<file path="config.mk">
export PLATFORM = asap7
export DESIGN_NAME = gzip_bit_packer
export DESIGN_NICKNAME = d
export VERILOG_FILES = /design/src/rtl/gzip_bit_packer_pkg.sv /design/src/rtl/gzip_bit_packer.sv
export SDC_FILE = /design/constraint.sdc
export NUM_CORES = 1
export LEC_CHECK = 0
export CELL_PAD_IN_SITES_DETAIL_PLACEMENT = 0
export CELL_PAD_IN_SITES_GLOBAL_PLACEMENT = 1
export CORE_AREA = 1 1 17.4 17.6
export CORNER = TC
export DETAILED_ROUTE_END_ITERATION = 10
export DIE_AREA = 0 0 18.4 18.6
export DONT_BUFFER_PORTS = 1
export PLACE_DENSITY_LB_ADDON = 0.1
export SLEW_MARGIN = 20
export SYNTH_ARGS = -nofsm -noshare
export SYNTH_HDL_FRONTEND = slang
export SYNTH_SLANG_ARGS = --single-unit
</file>
<file path="constraint.sdc">
# times in ps, capacitances in fF
create_clock -name clk -period 705 [get_ports clk]
set_clock_uncertainty 10 [all_clocks]
set_input_delay 141 -clock clk [delete_from_list [all_inputs] [get_ports clk]]
set_output_delay 141 -clock clk [all_outputs]
set_load 2 [all_outputs]
</file>
<file path="src/rtl/gzip_bit_packer_pkg.sv">
// Shared constants, state encoding and helpers for the gzip output bit packer.
package gzip_bit_packer_pkg;

  localparam int IN_WIDTH   = 32;
  localparam int SIZE_WIDTH = 6;
  localparam int OUT_WIDTH  = 32;
  localparam int ACC_WIDTH  = 2 * OUT_WIDTH;
  localparam int CNT_WIDTH  = 7;

  typedef enum logic [1:0] {
    ST_RUN   = 2'b01,
    ST_FLUSH = 2'b10
  } state_e;

  // Bytes needed to hold a residue of at most OUT_WIDTH bits.
  function automatic logic [2:0] ceil_bytes(input logic [CNT_WIDTH-1:0] bits);
    logic [CNT_WIDTH-1:0] rounded;
    rounded = bits + 7'd7;
    return rounded[5:3];
  endfunction

endpackage

</file>
<file path="src/rtl/gzip_bit_packer.sv">
// Packs variable-length code fields MSB-first into 32-bit words; on the last
// field the tail is zero-padded to a byte boundary and tagged with a byte count.
module gzip_bit_packer
  import gzip_bit_packer_pkg::*;
(
  input  logic                  clk,
  input  logic                  rst,
  input  logic                  in_valid_i,
  output logic                  in_ready_o,
  input  logic [SIZE_WIDTH-1:0] in_size_i,
  input  logic [IN_WIDTH-1:0]   in_data_i,
  input  logic                  in_last_i,
  output logic                  out_valid_o,
  input  logic                  out_ready_i,
  output logic [OUT_WIDTH-1:0]  out_data_o,
  output logic [2:0]            out_bytes_o,
  output logic                  out_last_o,
  output logic                  size_err_o
);

  logic [ACC_WIDTH-1:0] acc_q, acc_d, acc_pop;
  logic [CNT_WIDTH-1:0] cnt_q, cnt_d, cnt_pop;
  state_e               state_q;
  logic                 size_err_q;

  logic                 is_run, push, pop, oversize;
  logic [CNT_WIDTH-1:0] eff, shamt;
  logic [IN_WIDTH-1:0]  field_mask, field;

  assign is_run      = (state_q == ST_RUN);
  assign out_valid_o = is_run ? (cnt_q >= 7'd32) : 1'b1;
  assign out_last_o  = !is_run && (cnt_q <= 7'd32);
  assign out_bytes_o = !out_valid_o ? 3'd0 : (out_last_o ? ceil_bytes(cnt_q) : 3'd4);
  assign out_data_o  = acc_q[ACC_WIDTH-1 -: OUT_WIDTH];
  assign size_err_o  = size_err_q;

  // A full accumulator still accepts a field when the head word leaves this cycle.
  assign in_ready_o  = is_run && ((cnt_q < 7'd32) || out_ready_i);

  assign push     = in_valid_i && in_ready_o;
  assign pop      = out_valid_o && out_ready_i;
  assign oversize = (in_size_i > 6'd32);
  assign eff      = oversize ? 7'd32 : {1'b0, in_size_i};

  // 1<<32 wraps to 0 in 32 bits, so eff=32 yields an all-ones mask.
  assign field_mask = (32'd1 << eff) - 32'd1;
  assign field      = in_data_i & field_mask;

  always_comb begin
    acc_pop = acc_q;
    cnt_pop = cnt_q;
    shamt   = '0;
    if (pop) begin
      if (out_last_o) begin
        acc_pop = '0;
        cnt_pop = '0;
      end else begin
        acc_pop = acc_q << OUT_WIDTH;
        cnt_pop = cnt_q - 7'd32;
      end
    end
    acc_d = acc_pop;
    cnt_d = cnt_pop;
    if (push) begin
      // Place the field so its top bit lands just below the current valid bits.
      shamt = 7'd64 - eff - cnt_pop;
      acc_d = acc_pop | ({32'b0, field} << shamt);
      cnt_d = cnt_pop + eff;
    end
  end

  always_ff @(posedge clk or posedge rst) begin
    if (rst) begin
      acc_q      <= '0;
      cnt_q      <= '0;
      state_q    <= ST_RUN;
      size_err_q <= 1'b0;
    end else begin
      acc_q <= acc_d;
      cnt_q <= cnt_d;
      if (push && oversize) begin
        size_err_q <= 1'b1;
      end
      case (state_q)
        ST_RUN:   if (push && in_last_i) state_q <= ST_FLUSH;
        ST_FLUSH: if (pop && out_last_o) state_q <= ST_RUN;
        default:  state_q <= ST_RUN;
      endcase
    end
  end

endmodule

</file>
=== Word level (Yosys, flattened, before mapping) ===
Index checks and enable logic that the tools add are counted.

* Equal/unequal tests: 4
* $add $sub $neg: 6
* Reduce and logical (&&, ||, !) cells: 10
* Shift-type cells: 2
* Multipliers: 0
* Divide/modulo/power cells: 0
* Bitwise logic cells: 2
* Magnitude comparators: 4
* Muxes and demuxes: 13

{| class="wikitable"
|+ Operators with widths
! cell !! count
|-
| 64-bit two-way mux || 3
|-
| 64-bit bitwise OR || 1
|-
| 32-bit by 7-bit left shift with 64-bit output || 1
|-
| 32-bit AND || 1
|-
| 1-bit by 6-bit left shift with 32-bit output, first input constant || 1
|-
| 32-bit by 1-bit subtractor with 32-bit output, second input constant || 1
|-
| 7-bit two-way mux || 3
|-
| 7-bit by 6-bit adder with 7-bit output || 1
|-
| 7-bit by 6-bit greater-or-equal comparator with 1-bit output, second input constant || 1
|-
| 7-bit by 6-bit <= comparator with 1-bit output, second input constant || 1
|-
| 1-bit logical AND || 7
|-
| 7-bit by 6-bit less-than comparator with 1-bit output, second input constant || 1
|-
| 7-bit by 6-bit subtractor with 7-bit output, first input constant || 1
|-
| 7-bit by 6-bit subtractor with 7-bit output, second input constant || 1
|-
| 7-bit subtractor || 1
|-
| 6-bit by 3-bit adder with 6-bit output, second input constant || 1
|-
| 6-bit greater-than comparator, second input constant || 1
|-
| 3-bit two-way mux || 2
|-
| 6-bit two-way mux || 1
|-
| 2-bit two-way mux || 2
|-
| 2-bit one-hot mux with 2 select lines || 1
|-
| 2-bit by 1-bit equality test with 1-bit output, second input constant || 1
|-
| 2-bit equality test, second input constant || 1
|-
| 2-bit by 1-bit != test with 1-bit output, second input constant || 1
|-
| 5 further kinds || 5
|}

* Input bits: 43
* Bits in registers: 74
* Memories: 0
* ROM bits: 0
* Output and inout port bits: 39
* Logic and storage cells: 45
* Memory bits (writable): 0
* Latch bits: 0

=== Logic depth before layout (Yosys ltp) ===
Gate-level depths: netlist of run 1.

* Word-level depth: 9
* Mapped depth: 17
* Mapped depth without buffers: 14

=== Least setup slack after synthesis of run 1 ===
No wires, ideal clock.

* Path kind: input to register
* Start point: input port out_ready_i
* End point: register acc_q[33]
* Stages: 16
* Buffers on the path: 3
* Slack: 92.0 ps
* Library setup time: 8.7 ps
* Required time: 686.3 ps
* Arrival time: 594.3 ps
* Cells stage by stage: BUFx2 -> NAND2x1 -> AOI211x1 -> BUFx6f -> AND2x2 -> OA21x2 -> AO221x1 -> NAND2x1 -> FAx1 -> XNOR2x2 -> XOR2x2 -> OA31x2 -> BUFx2 -> AND2x2 -> OA211x2 -> OR3x1

* Longest elaborated chain between the ends: 6
* Elaborated cells between the ends (all ways): 10
* Those cells by class: add/sub: 1; shift: 1; mux: 3; bitwise: 1; reduce/logical: 4

{| class="wikitable"
|+ Ends and longest elaborated chain
! element !! line !! source
|-
| start, declared || gzip_bit_packer.sv:14 || <nowiki>input logic out_ready_i,</nowiki>
|-
| 1-bit logical AND || gzip_bit_packer.sv:41 || <nowiki>assign pop = out_valid_o && out_ready_i;</nowiki>
|-
| 7-bit two-way mux || gzip_bit_packer.sv:53 || <nowiki>if (pop) begin</nowiki>
|-
| 7-bit subtractor || gzip_bit_packer.sv:66 || <nowiki>shamt = 7'd64 - eff - cnt_pop;</nowiki>
|-
| 32-bit by 7-bit left shift with 64-bit output || gzip_bit_packer.sv:67 || <nowiki>acc_d = acc_pop | ({32'b0, field} << shamt);</nowiki>
|-
| 64-bit bitwise OR || gzip_bit_packer.sv:67 ||
|-
| 64-bit two-way mux * || gzip_bit_packer.sv:64 || <nowiki>if (push) begin</nowiki>
|-
| named net acc_d[33] || gzip_bit_packer.sv:21 || <nowiki>logic [ACC_WIDTH-1:0] acc_q, acc_d, acc_pop;</nowiki>
|-
| end signal, assigned || gzip_bit_packer.sv:74 || <nowiki>acc_q <= '0;</nowiki>
|-
| end signal, assigned || gzip_bit_packer.sv:79 || <nowiki>acc_q <= acc_d;</nowiki>
|-
| end, declared || gzip_bit_packer.sv:21 ||
|}

The timed path passes the listed nets; every way through them passes the cells marked *.
A chain may end at the register's enable or synchronous reset.

=== Worst setup path after layout of run 1 ===
* Start point: register cnt_q[2]
* End point: register acc_q[45]

* Longest elaborated chain between the ends: 8
* Elaborated cells between the ends (all ways): 18
* Those cells by class: add/sub: 2; order compare: 3; shift: 1; mux: 6; bitwise: 1; reduce/logical: 5

{| class="wikitable"
|+ Ends and longest elaborated chain
! element !! line !! source
|-
| start, declared || gzip_bit_packer.sv:22 || <nowiki>logic [CNT_WIDTH-1:0] cnt_q, cnt_d, cnt_pop;</nowiki>
|-
| start signal, assigned || gzip_bit_packer.sv:80 || <nowiki>cnt_q <= cnt_d;</nowiki>
|-
| 7-bit by 6-bit <= comparator with 1-bit output or 7-bit by 6-bit greater-or-equal comparator with 1-bit output (tied branches) || gzip_bit_packer.sv:32, gzip_bit_packer.sv:31 ||
|-
| 1-bit logical AND or 1-bit two-way mux (tied branches) || gzip_bit_packer.sv:32, gzip_bit_packer.sv:31 ||
|-
| 7-bit two-way mux or 1-bit logical AND (tied branches) || gzip_bit_packer.sv:54, gzip_bit_packer.sv:41 ||
|-
| 7-bit two-way mux || gzip_bit_packer.sv:53 ||
|-
| 7-bit subtractor || gzip_bit_packer.sv:66 ||
|-
| 32-bit by 7-bit left shift with 64-bit output || gzip_bit_packer.sv:67 ||
|-
| 64-bit bitwise OR || gzip_bit_packer.sv:67 ||
|-
| 64-bit two-way mux * || gzip_bit_packer.sv:64 ||
|-
| named net acc_d[45] || gzip_bit_packer.sv:21 ||
|}

Marked as above.

==> metrics.txt, run 1 <==
outcome=complete, no violations; crit path DAT=691 ps; Net count, final=1103; Ant. Diodes=0; CP Capture Type=register; via/cell ratio=9.20; Final Critical Period=653 ps; R2R Path End=acc_q[45]; Critical Path RT=743 ps; die area=342 um2; normalized max-slew margin=23.4%; HP Class=reg -> reg; CP Launch Point=cnt_q[2]; die extent in x=18.4 um; non-filler cells, final=1183; chip height=18.6 um; ys async rst share=100%; vias in the first global route=9122; share of cells above drive strength 1=27.3%; Worst Setup Path Type=reg -> reg; Syn Area/Cell=0.121 um2; routed vias=10900; period utilisation layout=92.6%; DR WL/cell=3.08 um; reg2reg start=cnt_q[2]; Worst setup SP type=register; measured slew at the worst slew-check pin=245 ps; WL final=3640 um; Placer Congestion=0.594; clock tree buffer depth=2; Cell variety after synth=50; Rows=61; Hold Path Origin=acc_q[6]; clock tree from TritonCTS=done; placed cells=1167; post-synthesis compound-gate area fraction=38.3%; final setup fails=0; clock buffer count from CTS=9; Mapped Area=131 um2; clock latency on the worst-skew pair=68 ps; XOR/XNOR Fraction of Synth Area=1.71%; post-cts resize count=0; main combinational cell family by area after synthesis=compound AO/OA/AOI/OAI gates; simple-gate portion of the synthesized area=25.9%; Critical Path End=acc_q[45]; top cell type's share of synthesized area=21.4%; DRC viols=0; Crit Path Max Fanout=24; Yosys top cell by area=DFFASRHQNx1; drt pass-1 iters=4; postcts setup bufs=0; Fin Hold WS=45.5 ps; largest net degree at the start of global routing=52; GRT Residual Overflow=0; sequential-to-total area share from yosys stat=21.4%; clk sinks=74; setup_tns=0 ps; Main synth FF type=DFFASRHQNx1; Tot GR Track Use=12.4%; post-place setup slack=68.2 ps; drt first-iter violations=427; Adder-Cell Fraction of Synth Area=1.02%; Core Area=269 um2; worst reg-to-reg path cell count=13; synth-to-layout area growth=0.0891%; max-slew violations=0; htree depth=3; largest cells by area after synthesis=DFFASRHQNx1 (21%), AO21x1 (6.3%), BUFx2 (6.3%); Warnings, synthesis=1; Max Freq=1530 MHz; Final Hold Vio Count=0; global-route wire length before repair=5390 um; Root Buffer=BUFx4; ANT nets after route=0; flip-flop and latch count after synthesis=74; setup repair after global routing missed its margin=no; max-cap viol count=0; r2r setup slk=52 ps; Mapped Cells=1084; clock slew at reported path FFs=30 ps; Post-CTS Hold Buffers=0; initial core utilization=48.7%; DPL Wire Length=2730 um; Buffers on Ports=0; I/O pin count=82; final worst slack=52.3 ps
-- metrics by stage --
step           cell area (um2)  util (%)
3_3_place_gp               130      48.1
6_report                   131      48.8
4_1_cts                    131      48.8
5_1_grt                    131      48.8
3_5_place_dp               130      48.1
2_1_floorplan              135         -
-- worst min path at each step --
stage	end	slack (ps)	cells after the start
4_1_cts	acc_q[6]	45	1
6_report	acc_q[6]	45	1
5_1_grt	acc_q[6]	46	1
3_5_place_dp	acc_q[6]	46	1
2_1_floorplan	acc_q[10]	44	1
3_3_place_gp	acc_q[6]	46	1
-- placed cells by master, fill, tap and decap left out, types with 33 or more instances in the layout --
master and n:
AND2x2 59, AND3x1 43, AND4x1 57, AO21x1 95, AO221x1 40, AO32x1 39, DFFASRHQNx1 74, INVx1 86
NAND2x1 53, OA211x2 50, OA21x2 42, OR3x1 48, OR4x1 33, TIEHIx1 74
-- synthesized netlist by cell type (4+ instances only) --
cell type,instances
NOR2x1,19
NAND2x1,53
BUFx2,114
AOI211x1,17
OA21x2,42
AO222x2,5
OR5x1,4
OR2x2,21
DFFASRHQNx1,74
OA211x2,50
AO221x1,40
AO22x1,4
AO32x1,39
OR4x1,33
AOI22x1,4
AOI21x1,21
XOR2x2,4
BUFx3,18
AND4x1,57
AND3x1,43
OA31x2,15
AO21x1,95
MAJx2,4
AND2x2,59
OR3x1,48
INVx1,87
XNOR2x2,10
AO211x2,13
AND5x1,13
OAI21x1,26
FAx1,4
OAI22x1,12
BUFx6f,7
AO31x2,8
-- per-layer routing --
| metal | wire, um | global-route usage (%) |
|---|---|---|
| M7 | 0 | 0 |
| M6 | 0 | 0 |
| M5 | 50 | 1.47 |
| M4 | 357 | 3.31 |
| M3 | 1810 | 25.5 |
| M2 | 1420 | 29.8 |
-- logic make-up after synthesis --
kind of cell / count (synthesis)
adder cells (fa/ha/maj): 8
AO/OA/AOI/OAI: 397
buffers and inverters: 230
flip-flops: 74
AND/OR/NAND/NOR: 360
other: 1
XOR/XNOR: 14
-- state kept, by name (all words and copies together), names as in the netlist --
signal,count
state_q,2
size_err_o,1
acc_q,64
cnt_q,7
-- critical path, cell delays in order (launching register included) --
cell	delay (ps)
DFFASRHQNx1	89
AND3x4	49
OR2x2	48
AO21x1	42
XNOR2x2	40
AO221x1	41
NAND2x1	16
FAx1	25
XNOR2x2	45
XOR2x2	36
OA31x2	51
AND2x2	67
AND3x1	41
AO211x2	23
-- area by class of cell --
class,instances,area (um2)
fillers,1559,138
multi-input cells,779,88.0
flip-flops and latches,74,28.1
inverters,89,3.95
well taps,122,3.56
tie cells,74,3.24
repair buffers,29,2.77
clock inverters,7,0.948
clock buffers,9,0.919
Power of run 1 is left out: the tool's default activity adds up to more than one toggle a clock period on the data nets, which glitch-free logic cannot reach.
==> run 2, diff against run 1 <==
clock period = 640 ps   (was 705 ps; I/O delays follow)
==> run 2 against run 1 <==
Compared with the run above:
- fmax up 5.9%
- final cell count up 1.0%
- hold slack worse by 0.26 ps
- critical endpoint unchanged
- critical path depth unchanged
- largest cell class unchanged
- utilization up 0.58 points
- first-iteration DRC count up 12%
- sequential cell count unchanged
- via count up 1.2%
- global-route usage up 0.25 points
- die area unchanged
- register-to-register slack worse by 29 ps
- sequential share of layout area down 0.25 points
==> metrics.txt, run 2 (synthesis gave the netlist of run 1 again) <==
outcome=complete, no violations (unchanged); M3 WL=1810 um (about the same); CP Capture Type=register (unchanged); Max Freq=1620 MHz (was 1530 MHz); DRC viols=0 (unchanged); placed cells=1179 (was 1167); clk sinks=74 (unchanged); post-cts resize count=0 (unchanged); synth-to-layout area growth=1.28% (was 0.0891%); period utilisation layout=96.3% (was 92.6%); max-cap viol count=0 (unchanged); DR WL/cell=3.10 um (was 3.08 um); Final Hold Vio Count=0 (unchanged); Net count, final=1115 (was 1103); GRT Residual Overflow=0 (unchanged); Worst Setup Path Type=reg -> reg (unchanged); initial core utilization=48.7% (unchanged); WL M4=379 um (was 357 um); drt first-iter violations=478 (was 427); Placer Congestion=0.593 (was 0.594); max reg flops=64 (unchanged); top flop regs=acc_q: 64 flops, cnt_q: 7 flops, state_q: 2 flops (unchanged); clock tree from TritonCTS=done (unchanged); Core Area=269 um2 (unchanged); chip height=18.6 um (unchanged); Root Buffer=BUFx4 (unchanged); slowest cell on the critical path=DFFASRHQNx1 (unchanged); Worst setup SP type=register (unchanged); I/O pin count=82 (unchanged); worst hold path depth=1 (unchanged); die area=342 um2 (unchanged); Ant. Diodes=0 (unchanged); postcts setup bufs=0 (unchanged); ANT nets after route=0 (unchanged); WL final=3710 um (was 3640 um); Final Critical Period=617 ps (was 653 ps); Buffers on Ports=0 (unchanged); Rows=61 (unchanged); Critical Path RT=682 ps (was 743 ps); Tot GR Track Use=12.6% (was 12.4%); most frequent cells in the layout=AO21x1 (95), INVx1 (86), DFFASRHQNx1 (74), TIEHIx1 (74), AND2x2 (59) (unchanged); commonest non-fill, non-tap cell in the layout=AO21x1 (unchanged); non-filler cells, final=1195 (was 1183); largest net degree at the start of global routing=53 (was 52); Crit Path Max Fanout=24 (unchanged); measured slew at the worst slew-check pin=194 ps (was 245 ps); clock buffer count from CTS=9 (unchanged); normalized max-slew margin=39.3% (was 23.4%); max-slew violations=0 (unchanged); htree depth=3 (unchanged); R2R Path End=acc_q[45] (unchanged); final setup fails=0 (unchanged); HP Class=reg -> reg (unchanged); DPL Wire Length=2800 um (was 2730 um); FILL cells=1534 (was 1559); crit-path cells=INVx1, AOI211x1, AND4x1, OR3x1, AO221x1, NAND2x1, FAx1, XNOR2x2, XOR2x2, OA31x2, AND2x2, AND3x1, AO211x2 (was AND3x4, OR2x2, AO21x1, XNOR2x2, AO221x1, NAND2x1, FAx1, XNOR2x2, XOR2x2, OA31x2, AND2x2, AND3x1, AO211x2); clock tree buffer depth=2 (unchanged); Post-CTS Hold Buffers=0 (unchanged); vias in the first global route=9168 (was 9122); via/cell ratio=9.22 (was 9.20); wl on M2=1430 um (was 1420 um); global-route wire length before repair=5460 um (was 5390 um); Top reg by flops=acc_q (unchanged); Hold EP=acc_q[6] (unchanged); r2r setup slk=23 ps (was 52 ps); share of cells above drive strength 1=28.1% (was 27.3%); worst reg-to-reg path cell count=13 (unchanged); setup repair after global routing missed its margin=no (unchanged); Hold Path Origin=acc_q[6] (unchanged); drt pass-1 iters=6 (was 4); setup_tns=0 ps (unchanged); reg2reg start=cnt_q[6] (was cnt_q[2]); CP max stage delay=92 ps (was 89 ps); die extent in x=18.4 um (unchanged); crit path DAT=658 ps (was 691 ps); clock latency on the worst-skew pair=69 ps (was 68 ps); clock slew at reported path FFs=29 ps (was 30 ps); routed vias=11000 (was 10900)
[run 2: cell types whose count changed in the layout (fill, tap and decap cells not counted)]
cell          before  now
BUFx10             0    2
CKINVDCx5p33       1    0
INVx3              2    1
INVx4              1    2
INVx5              2    1
BUFx2              0    1
BUFx6f             4   14
BUFx3             25   27
INVx8              1    0
[run 2: cell type report]
| class | instances | area (um2) | share of cell area (%) |
|---|---|---|---|
| Clock buffer | 12 | 1.40 | 1.05 |
| Clock inverter | 4 | 0.394 | 0.296 |
| Inverter | 89 | 3.95 | 2.97 |
| Multi-Input combinational cell | 779 | 88.0 | 66.2 |
| Sequential cell | 74 | 28.1 | 21.1 |
| Tap cell | 122 | 3.56 | 2.68 |
| Tie cell | 74 | 3.24 | 2.43 |
| Timing Repair Buffer | 41 | 4.40 | 3.31 |
[run 2: critical path, delay by kind of cell, from the launching register on]
family	cells	cell delay, ps
DFF	1	92
xor gates and xnor gates	2	79
adders and majority gates	1	25
AOI/OAI and AO/OA	4	156
and+or+nand+nor	5	187
buffers and inverters	1	35
[run 2: how the worst max path moves through the flow]
stage / end / depth (start not counted) / slack (ps) / startpoint
2_1_floorplan: acc_q[33] / 16 / 40 / out_ready_i
3_3_place_gp: acc_q[45] / 13 / 40 / cnt_q[6]
3_5_place_dp: acc_q[53] / 12 / 34 / in_size_i[5]
4_1_cts: acc_q[33] / 14 / 35 / cnt_q[6]
5_1_grt: acc_q[33] / 14 / 12 / cnt_q[6]
6_report: acc_q[45] / 13 / 23 / cnt_q[6]
[run 2: routing by layer]
layer / GRT usage, % / vias to the layer above / share of wire, %
M7: 0 / - / 0
M6: 0 / 0 / 0
M5: 2.63 / 2 / 2.4
M4: 2.92 / 73 / 10
M3: 25.5 / 770 / 49
M2: 30.5 / 6226 / 39
M1: - / 3946 / -
[run 2: stage by stage]
step	util, %	cell area (um2)	setup WS [ps]	hold slack [ps]
floorplan	-	135	40.0	44.2
global placement	48.7	131	40.2	46.1
detailed placement	48.7	131	34.2	46.6
CTS	49.3	133	34.5	45.6
global route	49.3	133	11.7	45.7
finish	49.3	133	23.5	45.2
Power of run 2 is left out for the same reason.
==> run 3, diff against run 2 <==
ABC_AREA = 1   (was not set)
CORE_AREA = 1 1 17.5 17.7   (was 1 1 17.4 17.6)
DIE_AREA = 0 0 18.5 18.7   (was 0 0 18.4 18.6)
==> run 3 against run 2 <==
Compared with the run above:
- global-route usage shrank 0.80 points
- critical path type unchanged
- final cell count grew 8.6%
- wire length shrank 10%
- sequential cell count is the same
- first-iteration DRC count shrank 55%
==> metrics.txt, run 3 <==
Hold Path Origin=acc_q[10] (was acc_q[6]); Adder-Cell Fraction of Synth Area=0.608% (was 1.02%); simple-gate portion of the synthesized area=29.7% (was 25.9%); placed cells=1280 (was 1179); synth cell count leaders=OAI21x1 (172), AOI21x1 (163), NOR2x1 (134) (was BUFx2 (114), AO21x1 (95), INVx1 (87)); drt first-iter violations=213 (was 478); Fin Hold WS=47.1 ps (was 45.2 ps); slowest cell on the critical path=DFFASRHQNx1 (unchanged); post-place setup slack=-1.76 ps (was 34.2 ps); clock latency on the worst-skew pair=68 ps (was 69 ps); sequential-to-total area share from yosys stat=20.9% (was 21.4%); clock slew at reported path FFs=30 ps (was 29 ps); most numerous cell in the Yosys netlist=OAI21x1 (was BUFx2); Final Critical Period=613 ps (was 617 ps); reg2reg start=cnt_q[2] (was cnt_q[6]); final setup fails=0 (unchanged); drt pass-1 iters=4 (was 6); die extent in x=18.5 um (was 18.4 um); Crit path max-delay family=compound AO/OA/AOI/OAI gates (was simple AND/OR/NAND/NOR gates); main combinational cell family by area after synthesis=compound AO/OA/AOI/OAI gates (unchanged); Placer Congestion=0.597 (was 0.593); clock buffer count from CTS=9 (unchanged); Main synth FF type=DFFASRHQNx1 (unchanged); measured slew at the worst slew-check pin=196 ps (was 194 ps); setup repair after global routing missed its margin=no (unchanged); Critical Path RT=677 ps (was 682 ps); global-route wire length before repair=5160 um (was 5460 um); Warnings, synthesis=1 (unchanged); ys async rst share=100% (unchanged); Cell variety after synth=34 (was 50); Worst setup SP type=register (unchanged); Root Buffer=BUFx4 (unchanged); worst path bufs/invs=2 (was 1); top cell type's share of synthesized area=20.9% (was 21.4%); final worst slack=27.2 ps (was 23.5 ps); largest net degree at the start of global routing=54 (was 53); max-slew violations=0 (unchanged); CP max stage delay=76 ps (was 92 ps); Top reg by flops=acc_q (unchanged); via/cell ratio=7.63 (was 9.22); synth-to-layout area growth=4.10% (was 1.28%); R2R Path End=acc_q[49] (was acc_q[45]); outcome=complete, no violations (unchanged); normalized max-slew margin=38.9% (was 39.3%); DPL Wire Length=2710 um (was 2800 um); Post-CTS Hold Buffers=0 (unchanged); GRT Residual Overflow=0 (unchanged); Mapped Cells=1151 (was 1084); clk sinks=74 (unchanged); Buffers on Ports=0 (unchanged); commonest non-fill, non-tap cell in the layout=OAI21x1 (was AO21x1); ANT nets after route=0 (unchanged); WL final=3320 um (was 3710 um); DRC viols=0 (unchanged); DR WL/cell=2.56 um (was 3.10 um); Hold EP=acc_q[10] (was acc_q[6]); routed vias=9902 (was 11000); CP Capture Type=register (unchanged); Worst Setup Path Type=reg -> reg (unchanged); Tot GR Track Use=11.8% (was 12.6%); largest cells by area after synthesis=DFFASRHQNx1 (21%), OAI21x1 (15%), AOI21x1 (14%) (was DFFASRHQNx1 (21%), AO21x1 (6.3%), BUFx2 (6.3%)); Core Area=271 um2 (was 269 um2); r2r setup slk=27 ps (was 23 ps); crit-path cells=NAND3x1, OAI21x1, NAND2x1, NOR2x2, OAI21x1, AO21x1, AO21x2, AOI21x1, FAx1, XNOR2x2, BUFx3, NOR2x2, INVx4, NOR3x2, AOI21x1, OAI21x1 (was INVx1, AOI211x1, AND4x1, OR3x1, AO221x1, NAND2x1, FAx1, XNOR2x2, XOR2x2, OA31x2, AND2x2, AND3x1, AO211x2); FILL cells=1603 (was 1534); top flop regs=acc_q: 64 flops, cnt_q: 7 flops, state_q: 2 flops (unchanged); Yosys top cell by area=DFFASRHQNx1 (unchanged); post-synthesis compound-gate area fraction=38.3% (about the same); crit path DAT=650 ps (was 658 ps); worst reg-to-reg path cell count=16 (was 13); worst hold path depth=1 (unchanged); HP Class=reg -> reg (unchanged); initial core utilization=49.5% (was 48.7%); clock tree buffer depth=2 (unchanged); vias in the first global route=9046 (was 9168); Net count, final=1218 (was 1115); Ant. Diodes=0 (unchanged); most frequent cells in the layout=OAI21x1 (172), AOI21x1 (163), NOR2x1 (131) (was AO21x1 (95), INVx1 (86), DFFASRHQNx1 (74), TIEHIx1 (74), AND2x2 (59)); max-cap viol count=0 (unchanged); die area=346 um2 (was 342 um2); htree depth=3 (unchanged); flip-flop and latch count after synthesis=74 (unchanged); Crit Path Max Fanout=12 (was 24); Final Hold Vio Count=0 (unchanged); Syn Area/Cell=0.117 um2 (was 0.121 um2); cell mode on critical path=OAI21x1; share of cells above drive strength 1=10.9% (was 28.1%); Mapped Area=134 um2 (was 131 um2); chip height=18.7 um (was 18.6 um); period utilisation layout=95.7% (was 96.3%); XOR/XNOR Fraction of Synth Area=0.956% (was 1.71%); clock tree from TritonCTS=done (unchanged); I/O pin count=82 (unchanged); Rows=61 (unchanged); non-filler cells, final=1298 (was 1195); max reg flops=64 (unchanged); Max Freq=1630 MHz (was 1620 MHz)
## run 3: cell count changes after synthesis, moves of 50 or more
cell | before | now
OA211x2 | 50 | 0
AOI21x1 | 21 | 163
OAI21x1 | 26 | 172
NAND2x1 | 53 | 125
NOR2x1 | 19 | 134
AND4x1 | 57 | 1
## run 3: final cells by class
| class | count | area (um2) | area share [%] |
|---|---|---|---|
| sequential | 74 | 28.1 | 20.1 |
| tap | 122 | 3.56 | 2.55 |
| clock buffer | 9 | 0.919 | 0.657 |
| tie | 74 | 3.24 | 2.32 |
| timing repair buffer | 32 | 3.67 | 2.63 |
| clock inverter | 7 | 1.18 | 0.845 |
| multi-input combinational | 863 | 93.7 | 67.0 |
| inverter | 117 | 5.44 | 3.89 |
## run 3: worst max-delay path by stage
| stage | start | endpoint | slack [ps] | depth (start not counted) |
|---|---|---|---|---|
| floorplan | out_ready_i | acc_q[48] | 2 | 18 |
| global placement | out_ready_i | acc_q[36] | 6 | 16 |
| detailed placement | out_ready_i | acc_q[36] | -2 | 16 |
| CTS | cnt_q[2] | acc_q[36] | 2 | 16 |
| global route | cnt_q[6] | acc_q[20] | 0.4 | 17 |
| finish | cnt_q[2] | acc_q[49] | 27 | 16 |
## run 3: worst reg2reg max path, stage delays in order, from the launching register on
cell,delay [ps]
DFFASRHQNx1,76
NAND3x1,40
OAI21x1,22
NAND2x1,32
NOR2x2,37
OAI21x1,44
AO21x1,38
AO21x2,30
AOI21x1,19
FAx1,27
XNOR2x2,50
BUFx3,36
NOR2x2,26
INVx4,21
NOR3x2,43
AOI21x1,32
OAI21x1,11
## run 3: what timing repair did
item	4_1_cts	5_1_grt
endpoints found under the setup margin	0	51
hold endpoints to repair	0	0
resized for setup	0	2
setup buffers	0	1
## run 3: kinds of logic after synthesis
kind of cell | Yosys count
compound gates | 453
xor+xnor | 8
fa+ha+maj | 4
buf+inv | 213
flops | 74
other cells | 1
simple gates | 398
## run 3: per-layer routing
metal  wire length, um  vias to the layer above  global-route usage, %
M1                   -                     3789                      -
M4                 239                       59                   2.41
M6                   0                        0                      0
M3                1720                      466                   25.0
M2                1300                     5588                   28.3
M5                  57                        0                   1.53
M7                   0                        -                      0
## run 3: metrics by stage
stage	util, %	instance area (um2)	TNS (ps)
CTS	51.3	139	0
finish	51.5	140	0
detailed placement	50.6	137	-2.14
global placement	50.6	137	0
floorplan	-	138	0
global route	51.5	140	0
Power of run 3 is left out for the same reason.
